**config.mk**
```make
export PLATFORM = asap7
export DESIGN_NAME = reaction_timer_rounds
export DESIGN_NICKNAME = d
export VERILOG_FILES = /design/src/rtl/reaction_timer_rounds.sv
export SDC_FILE = /design/constraint.sdc
export NUM_CORES = 1
export LEC_CHECK = 0
export ABC_CLOCK_PERIOD_IN_PS = 525
export BUFFER_PORTS_ARGS = -buffer_cell BUFx4_ASAP7_75t_R
export CAP_MARGIN = 0
export CORE_AREA = 1 1 17.2 17.4
export CORNER = TC
export DETAILED_ROUTE_END_ITERATION = 8
export DIE_AREA = 0 0 18.2 18.4
export PLACE_DENSITY = 0.68
export RECOVER_POWER = 25
export SLEW_MARGIN = 15
export SYNTH_ARGS = -nofsm -noshare
export SYNTH_HDL_FRONTEND = slang
export SYNTH_SLANG_ARGS = --single-unit
```
**constraint.sdc**
```tcl
# times in ps, capacitances in fF
create_clock -name clk -period 525 [get_ports clk]
set_clock_uncertainty 15 [all_clocks]
set_input_delay 26.25 -clock clk [delete_from_list [all_inputs] [get_ports clk]]
set_output_delay 26.25 -clock clk [all_outputs]
set_load 1 [all_outputs]
```
**src/rtl/reaction_timer_rounds.sv**
```systemverilog
// Multi-round reaction timer: random pre-stimulus delay, per-round reaction time
// in ms, session best and truncated average, false-start and timeout detection.
module reaction_timer_rounds #(
  parameter int unsigned MS_TICKS     = 100000,
  parameter int unsigned MIN_DELAY_MS = 2000,
  parameter int unsigned RAND_W       = 10,
  parameter int unsigned TIMEOUT_MS   = 1000,
  parameter int unsigned ROUNDS       = 4,
  parameter int unsigned RESULT_W     = 14
) (
  input  logic                clk,
  input  logic                reset,
  input  logic                start,
  input  logic                stop,
  input  logic [RAND_W-1:0]   rand_in,
  output logic                led,
  output logic [RESULT_W-1:0] result_ms,
  output logic [RESULT_W-1:0] best_ms,
  output logic [4:0]          round_idx,
  output logic [2:0]          status,
  output logic                result_valid
);

  localparam int unsigned PRESC_W = (MS_TICKS > 1) ? $clog2(MS_TICKS) : 1;
  localparam int unsigned SUM_W   = RESULT_W + 4;
  localparam int unsigned AVG_SH  = (ROUNDS > 1) ? $clog2(ROUNDS) : 0;
  localparam int unsigned FALSE_CODE = 9999;

  typedef enum logic [2:0] {
    S_IDLE    = 3'd0,
    S_WAIT    = 3'd1,
    S_REACT   = 3'd2,
    S_ROUND   = 3'd3,
    S_AVG     = 3'd4,
    S_FALSE   = 3'd5,
    S_TIMEOUT = 3'd6
  } state_e;

  state_e                state_q, state_d;
  logic                  start_s_q, start_p_q, stop_s_q, stop_p_q;
  logic [PRESC_W-1:0]    presc_q, presc_d;
  logic [RESULT_W-1:0]   ms_q, ms_d;
  logic [RESULT_W-1:0]   delay_q, delay_d;
  logic [RESULT_W-1:0]   last_q, last_d;
  logic [SUM_W-1:0]      sum_q, sum_d;
  logic [RESULT_W-1:0]   best_q, best_d;
  logic [4:0]            round_q, round_d;
  logic                  led_q, led_d;
  logic [RESULT_W-1:0]   res_q, res_d;
  logic                  valid_q, valid_d;

  logic start_e, stop_e, ms_tick, enter_cnt;
  logic [RESULT_W-1:0] new_delay;

  assign start_e   = start_s_q & ~start_p_q;
  assign stop_e    = stop_s_q & ~stop_p_q;
  assign ms_tick   = (presc_q == PRESC_W'(MS_TICKS - 1));
  assign new_delay = RESULT_W'(MIN_DELAY_MS) + RESULT_W'(rand_in);

  // Next-state, session bookkeeping, ms timebase and registered-output values
  always_comb begin
    state_d = state_q;
    delay_d = delay_q;
    last_d  = last_q;
    sum_d   = sum_q;
    best_d  = best_q;
    round_d = round_q;
    valid_d = 1'b0;

    unique case (state_q)
      S_IDLE: begin
        if (start_e) begin
          sum_d   = '0;
          round_d = '0;
          best_d  = '1;
          delay_d = new_delay;
          state_d = S_WAIT;
        end
      end
      S_WAIT: begin
        if (stop_e)                state_d = S_FALSE;
        else if (ms_q == delay_q)  state_d = S_REACT;
      end
      S_REACT: begin
        if (stop_e) begin
          last_d  = ms_q;
          sum_d   = sum_q + SUM_W'(ms_q);
          best_d  = (ms_q < best_q) ? ms_q : best_q;
          round_d = round_q + 5'd1;
          valid_d = 1'b1;
          state_d = S_ROUND;
        end else if (ms_q == RESULT_W'(TIMEOUT_MS)) begin
          state_d = S_TIMEOUT;
        end
      end
      S_ROUND: begin
        if (start_e) begin
          if (round_q < 5'(ROUNDS)) begin
            delay_d = new_delay;
            state_d = S_WAIT;
          end else begin
            state_d = S_AVG;
          end
        end
      end
      S_AVG, S_FALSE, S_TIMEOUT: begin
        if (start_e) state_d = S_IDLE;
      end
      default: state_d = S_IDLE;
    endcase

    // Timebase restarts on every entry to WAIT or REACT so the first ms is full length
    enter_cnt = (state_d != state_q) && ((state_d == S_WAIT) || (state_d == S_REACT));
    if (enter_cnt) begin
      presc_d = '0;
      ms_d    = '0;
    end else begin
      presc_d = ms_tick ? '0 : presc_q + 1'b1;
      ms_d    = (ms_tick && (ms_q != '1)) ? ms_q + 1'b1 : ms_q;
    end

    led_d = (state_d == S_REACT);
    unique case (state_d)
      S_REACT:   res_d = ms_d;
      S_ROUND:   res_d = last_d;
      S_AVG:     res_d = RESULT_W'(sum_d >> AVG_SH);
      S_FALSE:   res_d = RESULT_W'(FALSE_CODE);
      S_TIMEOUT: res_d = RESULT_W'(TIMEOUT_MS);
      default:   res_d = '0;
    endcase
  end

  // State and datapath registers; button sync resets to "pressed" so a held button cannot fire
  always_ff @(posedge clk) begin
    if (reset) begin
      state_q   <= S_IDLE;
      start_s_q <= 1'b1;
      start_p_q <= 1'b1;
      stop_s_q  <= 1'b1;
      stop_p_q  <= 1'b1;
      presc_q   <= '0;
      ms_q      <= '0;
      delay_q   <= '0;
      last_q    <= '0;
      sum_q     <= '0;
      best_q    <= '1;
      round_q   <= '0;
      led_q     <= 1'b0;
      res_q     <= '0;
      valid_q   <= 1'b0;
    end else begin
      state_q   <= state_d;
      start_s_q <= start;
      start_p_q <= start_s_q;
      stop_s_q  <= stop;
      stop_p_q  <= stop_s_q;
      presc_q   <= presc_d;
      ms_q      <= ms_d;
      delay_q   <= delay_d;
      last_q    <= last_d;
      sum_q     <= sum_d;
      best_q    <= best_d;
      round_q   <= round_d;
      led_q     <= led_d;
      res_q     <= res_d;
      valid_q   <= valid_d;
    end
  end

  assign led          = led_q;
  assign result_ms    = res_q;
  assign best_ms      = best_q;
  assign round_idx    = round_q;
  assign status       = state_q;
  assign result_valid = valid_q;

endmodule
```
==> results.md, run 1 <==
- Status: complete, no violations
- Post-DP HPWL: approximately 1700 um
- Required time of the critical path: between 500 and 600 ps
- CTS buffer count: 17
- RSZ-0062 raised after global routing: false
- Non-filler cells, final: between 1k and 1.5k
- Sum Neg Setup Slack: 0 ps
- Initial core utilization: 0.3962
- Post-synthesis adder-cell area fraction: 0.01646
- Power per cell area: between 5000 and 6000 nW/um2
- YS warnings: 1
- Post-synth top cells: DFFHQNx1 (115), INVx1 (87), NAND2x1 (66)
- Synth top area cells: DFFHQNx1 (32%), NAND2x1 (5.6%), OA21x2 (4.3%)
- P_sw: approximately 0.16 mW
- Routability cong.: 0.5948
- Crit Path Max Fanout: 15
- Vias in the first global route: just under 7k
- Nets@finish: 920
- Post-route ant nets: 0
- XOR/XNOR Fraction of Synth Area: 0.06810
- Routed vias/inst: between 7 and 8
- Fin. Hold Viols: 0
- Port Buffer Count: 51
- Mapped Cells: a little over 800
- Die area: 334.9 um2
- Final setup fails: 0
- Leak: around 120 nW
- Reg2reg setup slack: 75 ps
- Sink Count: roughly 120
- Design area: approximately 120 um2
- Iter 0 DRT Violations: ~130
- Crit path to: presc_q[3]
- Async SR Flop Fraction: 0
- Mapped Area: 103.6 um2
- Width of the die: about 18 um
- N_diodes: 0
- FF-to-FF Start: ms_q[1]
- Post-synthesis compound-gate area fraction: 0.2308
- Distinct cells, synth: 42
- Relative slew slack: 0.4203
- Slew Viols, Final: 0
- Largest net degree at the start of global routing: 41
- HP Class: primary input to flop
- CORE AREA: ~260 um2
- Worst-Skew Late Latency: between 80 and 90 ps
- Register area share after synthesis: 0.3236
- H-tree Lvls: 4
- Avg Cell Area, Syn: 0.1251 um2
- Final period utilization: 0.8577
- Worst Tran Pin Value: ~190 ps
- PnR worst setup slack: roughly 75 ps
- Max Root-Sink Buffers: 2
- Post-synthesis register bit count: roughly 120
- Pre-antenna DRT Iters: 4
- DR DRC count: 0
- Sw Share: 0.2507
- Post-DP Area: roughly 110 um2
- Highest clock rate: 2.221 GHz
- Gate power share: 0.064
- Row cnt: 60
- Top cell type's share of synthesized area: 0.3236
- Main combinational cell family by area after synthesis: simple AND/OR/NAND/NOR gates
- Simple-gate share of the synthesized area: 0.2889
- Via count: about 7.8k
- Synth Flop Type: DFFHQNx1
- Seq pwr share: 0.420
- Worst Path Arrival: slightly above 500 ps
- GRT Util Overall: 0.08572
- Worst VDD drop: 2196 uV
- Share of post-route cells with drive strength above 1: 0.3983
- Number of max-cap violations: 0
- CP Launch Type: flop
- Routed len/inst: 2.272 um
- Postcts setup bufs: 0
- Area leader, netlist: DFFHQNx1
- First-pass GRT wire length: 3629 um
- Worst-case reg-to-reg path depth: 9
- Tmin final: roughly 450 ps
- Pint: roughly 0.48 mW
- Pre-CTS setup slack: approximately 80 ps
- GRT overflow: 0
- Final Core Density: 0.4572
- Placed insts: 971
- Post-Syn Nets: around 840
- Most common cell in the netlist: DFFHQNx1
- Endpoint class of the critical path: flop
- WL final: about 2400 um
- FF-to-FF End: presc_q[3]
- Chip height: about 18 um
- Clock Power Share: 0.515
- Top-level port count: 52
- Clock slew at reported path FFs: 16 ps
- Root Buffer Master: BUFx4
- Crit path kind: flop to flop
- CTS tree: done
- CTS resizes: 0
- P&R area growth vs syn: 15.41%
- Worst setup path startpoint: ms_q[1]
## routing by layer
layer | routed length [um] | up-vias | GRT usage
M1 | - | 3037 | -
M2 | 959 | 4274 | 0.2114
M3 | 1148 | 461 | 0.1675
M4 | 213 | 55 | 0.02391
M5 | 40 | 0 | 0.01602
M6 | 0 | 0 | 0
M7 | 0 | - | 0
## power groups by stage
stage	Sequential [mW]	Combinational (mW)	Clock, mW
global route	0.267	0.0427	0.340
floorplan	0.275	0.0305	0
CTS	0.268	0.0408	0.330
global placement	0.276	0.0362	0
detailed placement	0.276	0.0363	0
finish	0.268	0.0410	0.328
## sequential cells by signal, indices dropped and copies added, names as in the netlist
name	cells
presc_q	17
sum_q	16
best_ms	14
last_q	14
ms_q	14
result_ms	14
delay_q	12
round_idx	5
status	3
led	1
result_valid	1
start_p_q	1
start_s_q	1
stop_p_q	1
stop_s_q	1
## critical path, cell delays in order (launching register included)
cell      delay (ps)
DFFHQNx1          85
XOR2x2            45
AO221x1           31
OR4x1             48
OR3x2             49
OA211x2           44
AO221x1           40
BUFx3             35
AND2x2            30
AND3x1            18
## cell type report
cell class,instances,area [um2]
clock buffers,20,4.447
well taps,120,3.499
flip-flops and latches,115,33.53
clock inverters,12,2.129
repair buffers,106,9.462
inverters,89,3.907
fillers,1287,142.0
multi-input cells,577,62.61
## cell families (layout without fill, tap and decap cells)
family / Yosys count / after routing
fa+ha+maj: 13 / 13
compound gates: 198 / 198
buf+inv: 136 / 227
flops: 115 / 115
xor+xnor: 44 / 44
simple gates: 322 / 322
## layout by cell type, fill, tap and decap left out, types with 8 or more instances in the layout
cell type,instances
DFFHQNx1,115
INVx1,88
NAND2x1,66
AND3x1,51
AND2x2,51
BUFx4,51
AO21x1,47
OR3x1,44
OA21x2,44
BUFx2,37
NOR2x1,29
XNOR2x2,27
OA211x2,24
OR2x2,22
BUFx3,19
XOR2x2,17
BUFx10,17
AO221x1,14
AND4x1,14
AOI21x1,14
MAJx2,13
OAI21x1,13
OR4x1,10
OR5x1,8
AO22x1,8
## worst min-delay path by stage
stage,startpoint,endpoint,depth (start not counted),slack (ps)
global placement,start_s_q,start_p_q,1,39
finish,rand_in[5],delay_q[5],4,7
floorplan,start,start_s_q,1,21
detailed placement,start_s_q,start_p_q,1,40
global route,stop,stop_s_q,5,4
CTS,rand_in[5],delay_q[5],4,5
## repair_timing
action	4_1_cts	5_1_grt
setup endpoints to repair	0	0
hold buffers	36	0
endpoints found under the hold margin	28	0
## through the flow
step	power (mW)	hold slack, ps
finish	0.6368	7.331
global route	0.6500	3.921
CTS	0.6388	5.413
detailed placement	0.3123	39.99
global placement	0.3121	39.35
floorplan	0.3057	21.37
No activity file was read; power rests on OpenSTA's default activity.
==> run 2, diff against run 1 <==
Settings changed: CTS_BUF_LIST from default to BUFx8_ASAP7_75t_R.
==> run 2 against run 1 <==
  * Fmax down 0.23%
  * Critical path depth unchanged
  * Utilization is 1.2 points lower
  * Clock-buffer cell count decreased by 3
  * Setup slack worse by 1.0 ps
  * Clock power decreased by 22%
  * Global-route usage down 0.15 points
  * Via count fell by 1.6%
  * Die area unchanged
  * Critical endpoint unchanged
  * Largest power group is now sequential cells
==> results.md, run 2 (same netlist as run 1, synthesis figures left out) <==
- HP Class: primary input to flop
- Crit Path Max Fanout: 15 (unchanged)
- Routability cong.: 0.5948 (unchanged)
- Top flop regs: presc_q x17, sum_q x16
- Sum Neg Setup Slack: 0 ps (unchanged)
- Port Buffer Count: 51 (unchanged)
- Final setup fails: 0 (unchanged)
- Share of post-route cells with drive strength above 1: 0.3814 (-0.01683)
- Sequential cell area: 33.53 um2 (unchanged)
- P&R area growth vs syn: 12.45%
- CORE AREA: 261.6 um2 (unchanged)
- Clock slew at reported path FFs: 17 ps (about the same)
- Sink Count: 115 (unchanged)
- Slowest Stage Delay on Critical Path: 86 ps (about the same)
- Leak: 119.7 nW (-3.7%)
- Max reg flops: 17 (unchanged)
- WHS: 0.6406 ps (-6.690 ps)
- Root Buffer Master: BUFx8
- Most common cell after layout, fill and taps aside: DFFHQNx1
- Iter 0 DRT Violations: 146 (+11%)
- Status: complete, no violations
- Top-level port count: 52 (unchanged)
- Power per cell area: 4814 nW/um2 (-9.6%)
- Width of the die: 18.20 um (unchanged)
- Crit path top cell by count: AO221x1
- PnR worst setup slack: 73.68 ps (-1.044 ps)
- Routed vias/inst: 7.599 (+0.87%)
- Tmin final: 451.3 ps (+1.044 ps)
- Vias in the first global route: 6657 (-2.3%)
- WL final: 2329 um (-1.4%)
- Commonest non-fill, non-tap cells in the layout: DFFHQNx1 (115), INVx1 (88), NAND2x1 (66)
- GRT overflow: 0 (unchanged)
- Multi-input combinational cell area: 62.61 um2 (unchanged)
- Routed len/inst: 2.297 um (+1.1%)
- Relative slew slack: 0.4079 (-0.01241)
- Largest net degree at the start of global routing: 41 (unchanged)
- Number of max-cap violations: 0 (unchanged)
- Worst-Skew Late Latency: 65 ps (-21 ps)
- Crit-path cells: XOR2x2, AO221x1, OR4x1, OR3x2, OA211x2, AO221x1, BUFx3, AND2x2, AND3x1
- Worst Tran Pin Value: 189.5 ps (+3.970 ps)
- Nets@finish: 895 (-2.7%)
- Highest clock rate: 2.216 GHz (-0.23%)
- Layout fillers: 1290 (+0.23%)
- DR DRC count: 0 (unchanged)
- Fin. Hold Viols: 0 (unchanged)
- Chip height: 18.40 um (unchanged)
- Reg with most FFs: presc_q
- Post-route ant nets: 0 (unchanged)
- CTS buffer count: 17 (unchanged)
- Die area: 334.9 um2 (unchanged)
- Max Root-Sink Buffers: 2 (unchanged)
- First-pass GRT wire length: 3569 um (-1.7%)
- Endpoint class of the critical path: flop
- RSZ-0062 raised after global routing: false
- Final period utilization: 0.8597 (+0.001989)
- Worst Path Arrival: 495 ps (-18 ps)
- Postcts setup bufs: 0 (unchanged)
- Post-DP HPWL: 1716 um (unchanged)
- M2 Wirelength: 964 um (+0.52%)
- DR WL M4: 192 um (-9.9%)
- N_diodes: 0 (unchanged)
- Crit path kind: flop to flop
- Worst VDD drop: 2415 uV (+10%)
- GRT Util Overall: 0.08423 (-0.001490)
- CTS tree: done
- Final Core Density: 0.4455 (-0.01171)
- WL M3: 1128 um (-1.7%)
- Slew Viols, Final: 0 (unchanged)
- Via count: 7705 (-1.6%)
- Initial core utilization: 0.3962 (unchanged)
- CP Launch Type: flop
- H-tree Lvls: 4 (unchanged)
- Row cnt: 60 (unchanged)
- Pre-antenna DRT Iters: 4 (unchanged)
- Slowest-stage cell, CP: DFFHQNx1
- Required time of the critical path: 569 ps (-20 ps)
- Pre-CTS setup slack: 81.07 ps (unchanged)
[run 2: changes by cell type in the layout (fill, tap and decap cells not counted), sizes merged]
cell  previous run  this run
BUF            126        98
INV             97       100
[run 2: path summary, 6_finish.rpt]
path,startpoint,slack (ps),cells after the start,to
hold / removal,rand_in[8],0.6,4,delay_q[8]
hold reg to reg,start_s_q,40,1,start_p_q
setup / recovery,ms_q[1],74,9,presc_q[3]
setup reg to reg,ms_q[1],74,9,presc_q[3]
[run 2: repair_timing]
action	in CTS	in global routing
hold buffers	11	0
gates resized for setup	0	0
endpoints found under the hold margin	9	0
[run 2: area by class of cell]
class,instances,area share
sequential,115,0.2878
tap,120,0.03003
multi-input combinational,577,0.5373
clock inverter,15,0.02027
clock buffer,17,0.02553
timing repair buffer,81,0.06557
inverter,89,0.03353
[run 2: where the power goes]
part | internal [mW] | switching (mW) | leakage [nW]
registers | 0.264 | 0.00325 | 25.1
logic | 0.0166 | 0.0211 | 88.6
clock network | 0.127 | 0.129 | 5.92
total | 0.407 | 0.154 | 120
[run 2: critical path: cells and delay by family, from the launching register on]
family | cells | cell delay (ps)
compound gates | 3 | 116
xor+xnor | 1 | 45
buf+inv | 1 | 35
flops | 1 | 86
simple gates | 4 | 145
[run 2: per-layer routing]
layer,track usage,share of wire,up-vias
M1,-,-,2987
M2,0.2118,0.41,4254
M3,0.1625,0.48,414
M4,0.02142,0.082,50
M5,0.01614,0.018,0
M6,0,0,0
M7,0,0,-
[run 2: metrics by stage]
step	std cells	area, um2	total power [mW]
4_1_cts	1014	116.6	0.5632
3_5_place_dp	971	110.4	0.3123
5_1_grt	1014	116.5	0.5726
6_report	1014	116.5	0.5609
2_1_floorplan	828	103.6	0.3057
3_3_place_gp	971	110.4	0.3121
==> run 3, diff against run 2 <==
Settings changed: MAX_ROUTING_LAYER from default to M5.
==> run 3 against run 2 <==
  * Cell area rose by 0.16%
  * Routed wire length rose by 0.43%
  * Power barely moved
  * Clock-buffer cell count did not move
  * Critical endpoint is now result_ms[8]
==> results.md, run 3 (same netlist as run 1, synthesis figures left out) <==
- DR DRC count: 0 (unchanged)
- Final setup fails: 0 (unchanged)
- Width of the die: 18.20 um (unchanged)
- Pre-CTS setup slack: 80.45 ps (-0.6191 ps)
- Worst VDD drop: 2878 uV (+19%)
- Clock Power Share: 0.456 (about the same)
- Slew Viols, Final: 0 (unchanged)
- Sum Neg Setup Slack: 0 ps (unchanged)
- Via count: 7701 (-0.052%)
- Number of max-cap violations: 0 (unchanged)
- Fin. Hold Viols: 0 (unchanged)
- Worst Path Arrival: 483 ps (-12 ps)
- H-tree Lvls: 4 (unchanged)
- Most common cell after layout, fill and taps aside: DFFHQNx1
- Seq pwr share: 0.476 (about the same)
- First-pass GRT wire length: 3583 um (+0.39%)
- Nets@finish: 898 (+0.34%)
- Status: complete, no violations
- Top-level port count: 52 (unchanged)
- Routed len/inst: 2.300 um (+0.13%)
- Row cnt: 60 (unchanged)
- GRT overflow: 0 (unchanged)
- Reg with most FFs: presc_q
- PnR worst setup slack: 74.47 ps (+0.7985 ps)
- P&R area growth vs syn: 12.64%
- Die area: 334.9 um2 (unchanged)
- Crit path kind: flop to flop
- Post-route ant nets: 0 (unchanged)
- Total power: 0.5612 mW (about the same)
- Share of post-route cells with drive strength above 1: 0.3835 (+0.002069)
- Pint: 0.4072 mW (about the same)
- Root Buffer Master: BUFx8
- Relative slew slack: 0.3864 (-0.02150)
- CORE AREA: 261.6 um2 (unchanged)
- Max Root-Sink Buffers: 2 (unchanged)
- Highest clock rate: 2.220 GHz (+0.18%)
- Required time of the critical path: 557 ps (-11 ps)
- WHS Path Cells: 3 (-1)
- Tmin final: 450.5 ps (-0.7985 ps)
- CP Launch Type: flop
- HP Class: primary input to flop
- N_diodes: 0 (unchanged)
- CTS tree: done
- Iter 0 DRT Violations: 162 (+11%)
- Leak: 119.9 nW (+0.16%)
- Routed vias/inst: 7.572 (-0.35%)
- Routability cong.: 0.6756 (+14%)
- CTS buffer count: 17 (unchanged)
- Clock slew at reported path FFs: 17 ps (about the same)
- Power per cell area: 4808 nW/um2 (-0.12%)
- Chip height: 18.40 um (unchanged)
- Vias in the first global route: 6717 (+0.90%)
- Max reg flops: 17 (unchanged)
- Sink Count: 115 (unchanged)
- Post-DP HPWL: 1720 um (+0.24%)
- Pre-antenna DRT Iters: 4 (unchanged)
- RSZ-0062 raised after global routing: false
- M2 usage: 0.2090 (-0.002804)
- M4 Usage GRT: 0.02296 (+0.001538)
- Sw Share: 0.2741 (about the same)
- Commonest non-fill, non-tap cells in the layout: DFFHQNx1 (115), INVx1 (88), NAND2x1 (66)
- Final Core Density: 0.4462 (+0.0007250)
- Worst-case reg-to-reg path depth: 8 (-1)
- Gate power share: 0.068 (about the same)
- GRT busiest layer: M2
- Initial core utilization: 0.3962 (unchanged)
- Crit Path Max Fanout: 15 (unchanged)
- GRT Util Overall: 0.1106 (+0.02638)
- Final period utilization: 0.8581 (-0.001521)
- CTS resizes: 0 (unchanged)
- Largest net degree at the start of global routing: 40 (-2.4%)
- Top flop regs: presc_q x17, sum_q x16
- Worst-Skew Late Latency: 65 ps (about the same)
- P_sw: 0.1538 mW (+0.11%)
- WL final: 2339 um (+0.43%)
- Endpoint class of the critical path: flop
- Worst Tran Pin Value: 196.3 ps (+6.881 ps)
- M3 Track Usage GR: 0.1679 (+0.005483)
- Port Buffer Count: 51 (unchanged)
## run 3: cell types whose count changed in the layout (fill, tap and decap cells not counted)
cell and change:
CKINVDCx5p33 +2, INVx5 +3, BUFx2 +3, INVx4 -2, INVx3 +1, INVx6 -1, CKINVDCx6p67 -2, INVx2 -1
## run 3: power by group through the flow
| stage | clock network (mW) | registers, mW | logic, mW |
|---|---|---|---|
| floorplan | 0 | 0.275 | 0.0305 |
| detailed placement | 0 | 0.276 | 0.0364 |
| finish | 0.256 | 0.267 | 0.0382 |
| CTS | 0.258 | 0.267 | 0.0380 |
| global placement | 0 | 0.276 | 0.0362 |
| global route | 0.267 | 0.267 | 0.0398 |
## run 3: worst paths after layout
check | startpoint | end | slack, ps
max | ms_q[5] | result_ms[8] | 74
max reg2reg | ms_q[5] | result_ms[8] | 74
min | rand_in[2] | delay_q[2] | 4
min reg2reg | start_s_q | start_p_q | 40
## run 3: final cells by class
cell class	count	area, um2
clock buffer	17	2.974
timing repair buffer	84	7.859
sequential	115	33.53
multi-input combinational	577	62.61
tap	120	3.499
inverter	89	3.907
clock inverter	15	2.333
fill	1296	144.9
## run 3: repair_timing
| action | CTS | global route |
|---|---|---|
| hold buffers | 12 | 2 |
| setup buffers | 0 | 0 |
| endpoints found under the hold margin | 10 | 2 |
## run 3: routing by layer
layer | up-vias | wire (um)
M1 | 2993 | -
M2 | 4213 | 955
M3 | 450 | 1140
M4 | 45 | 211
M5 | 0 | 31
M6 | 0 | 0
M7 | - | 0
## run 3: worst max-delay path, cell delays in order, from the launching register on
cell	delay, ps
DFFHQNx1	84
OR5x1	66
OR4x1	44
OA31x2	32
AO32x1	47
NOR2x1	22
AO21x1	64
INVx1	34
OAI22x1	22
## run 3: per-stage QoR
| stage | area, um2 | hold slack [ps] | instances |
|---|---|---|---|
| global placement | 110.4 | 39.81 | 971 |
| CTS | 116.6 | 1.607 | 1015 |
| detailed placement | 110.4 | 40.41 | 971 |
| floorplan | 103.6 | 21.37 | 828 |
| global route | 116.7 | 0.5954 | 1017 |
| finish | 116.7 | 3.534 | 1017 |
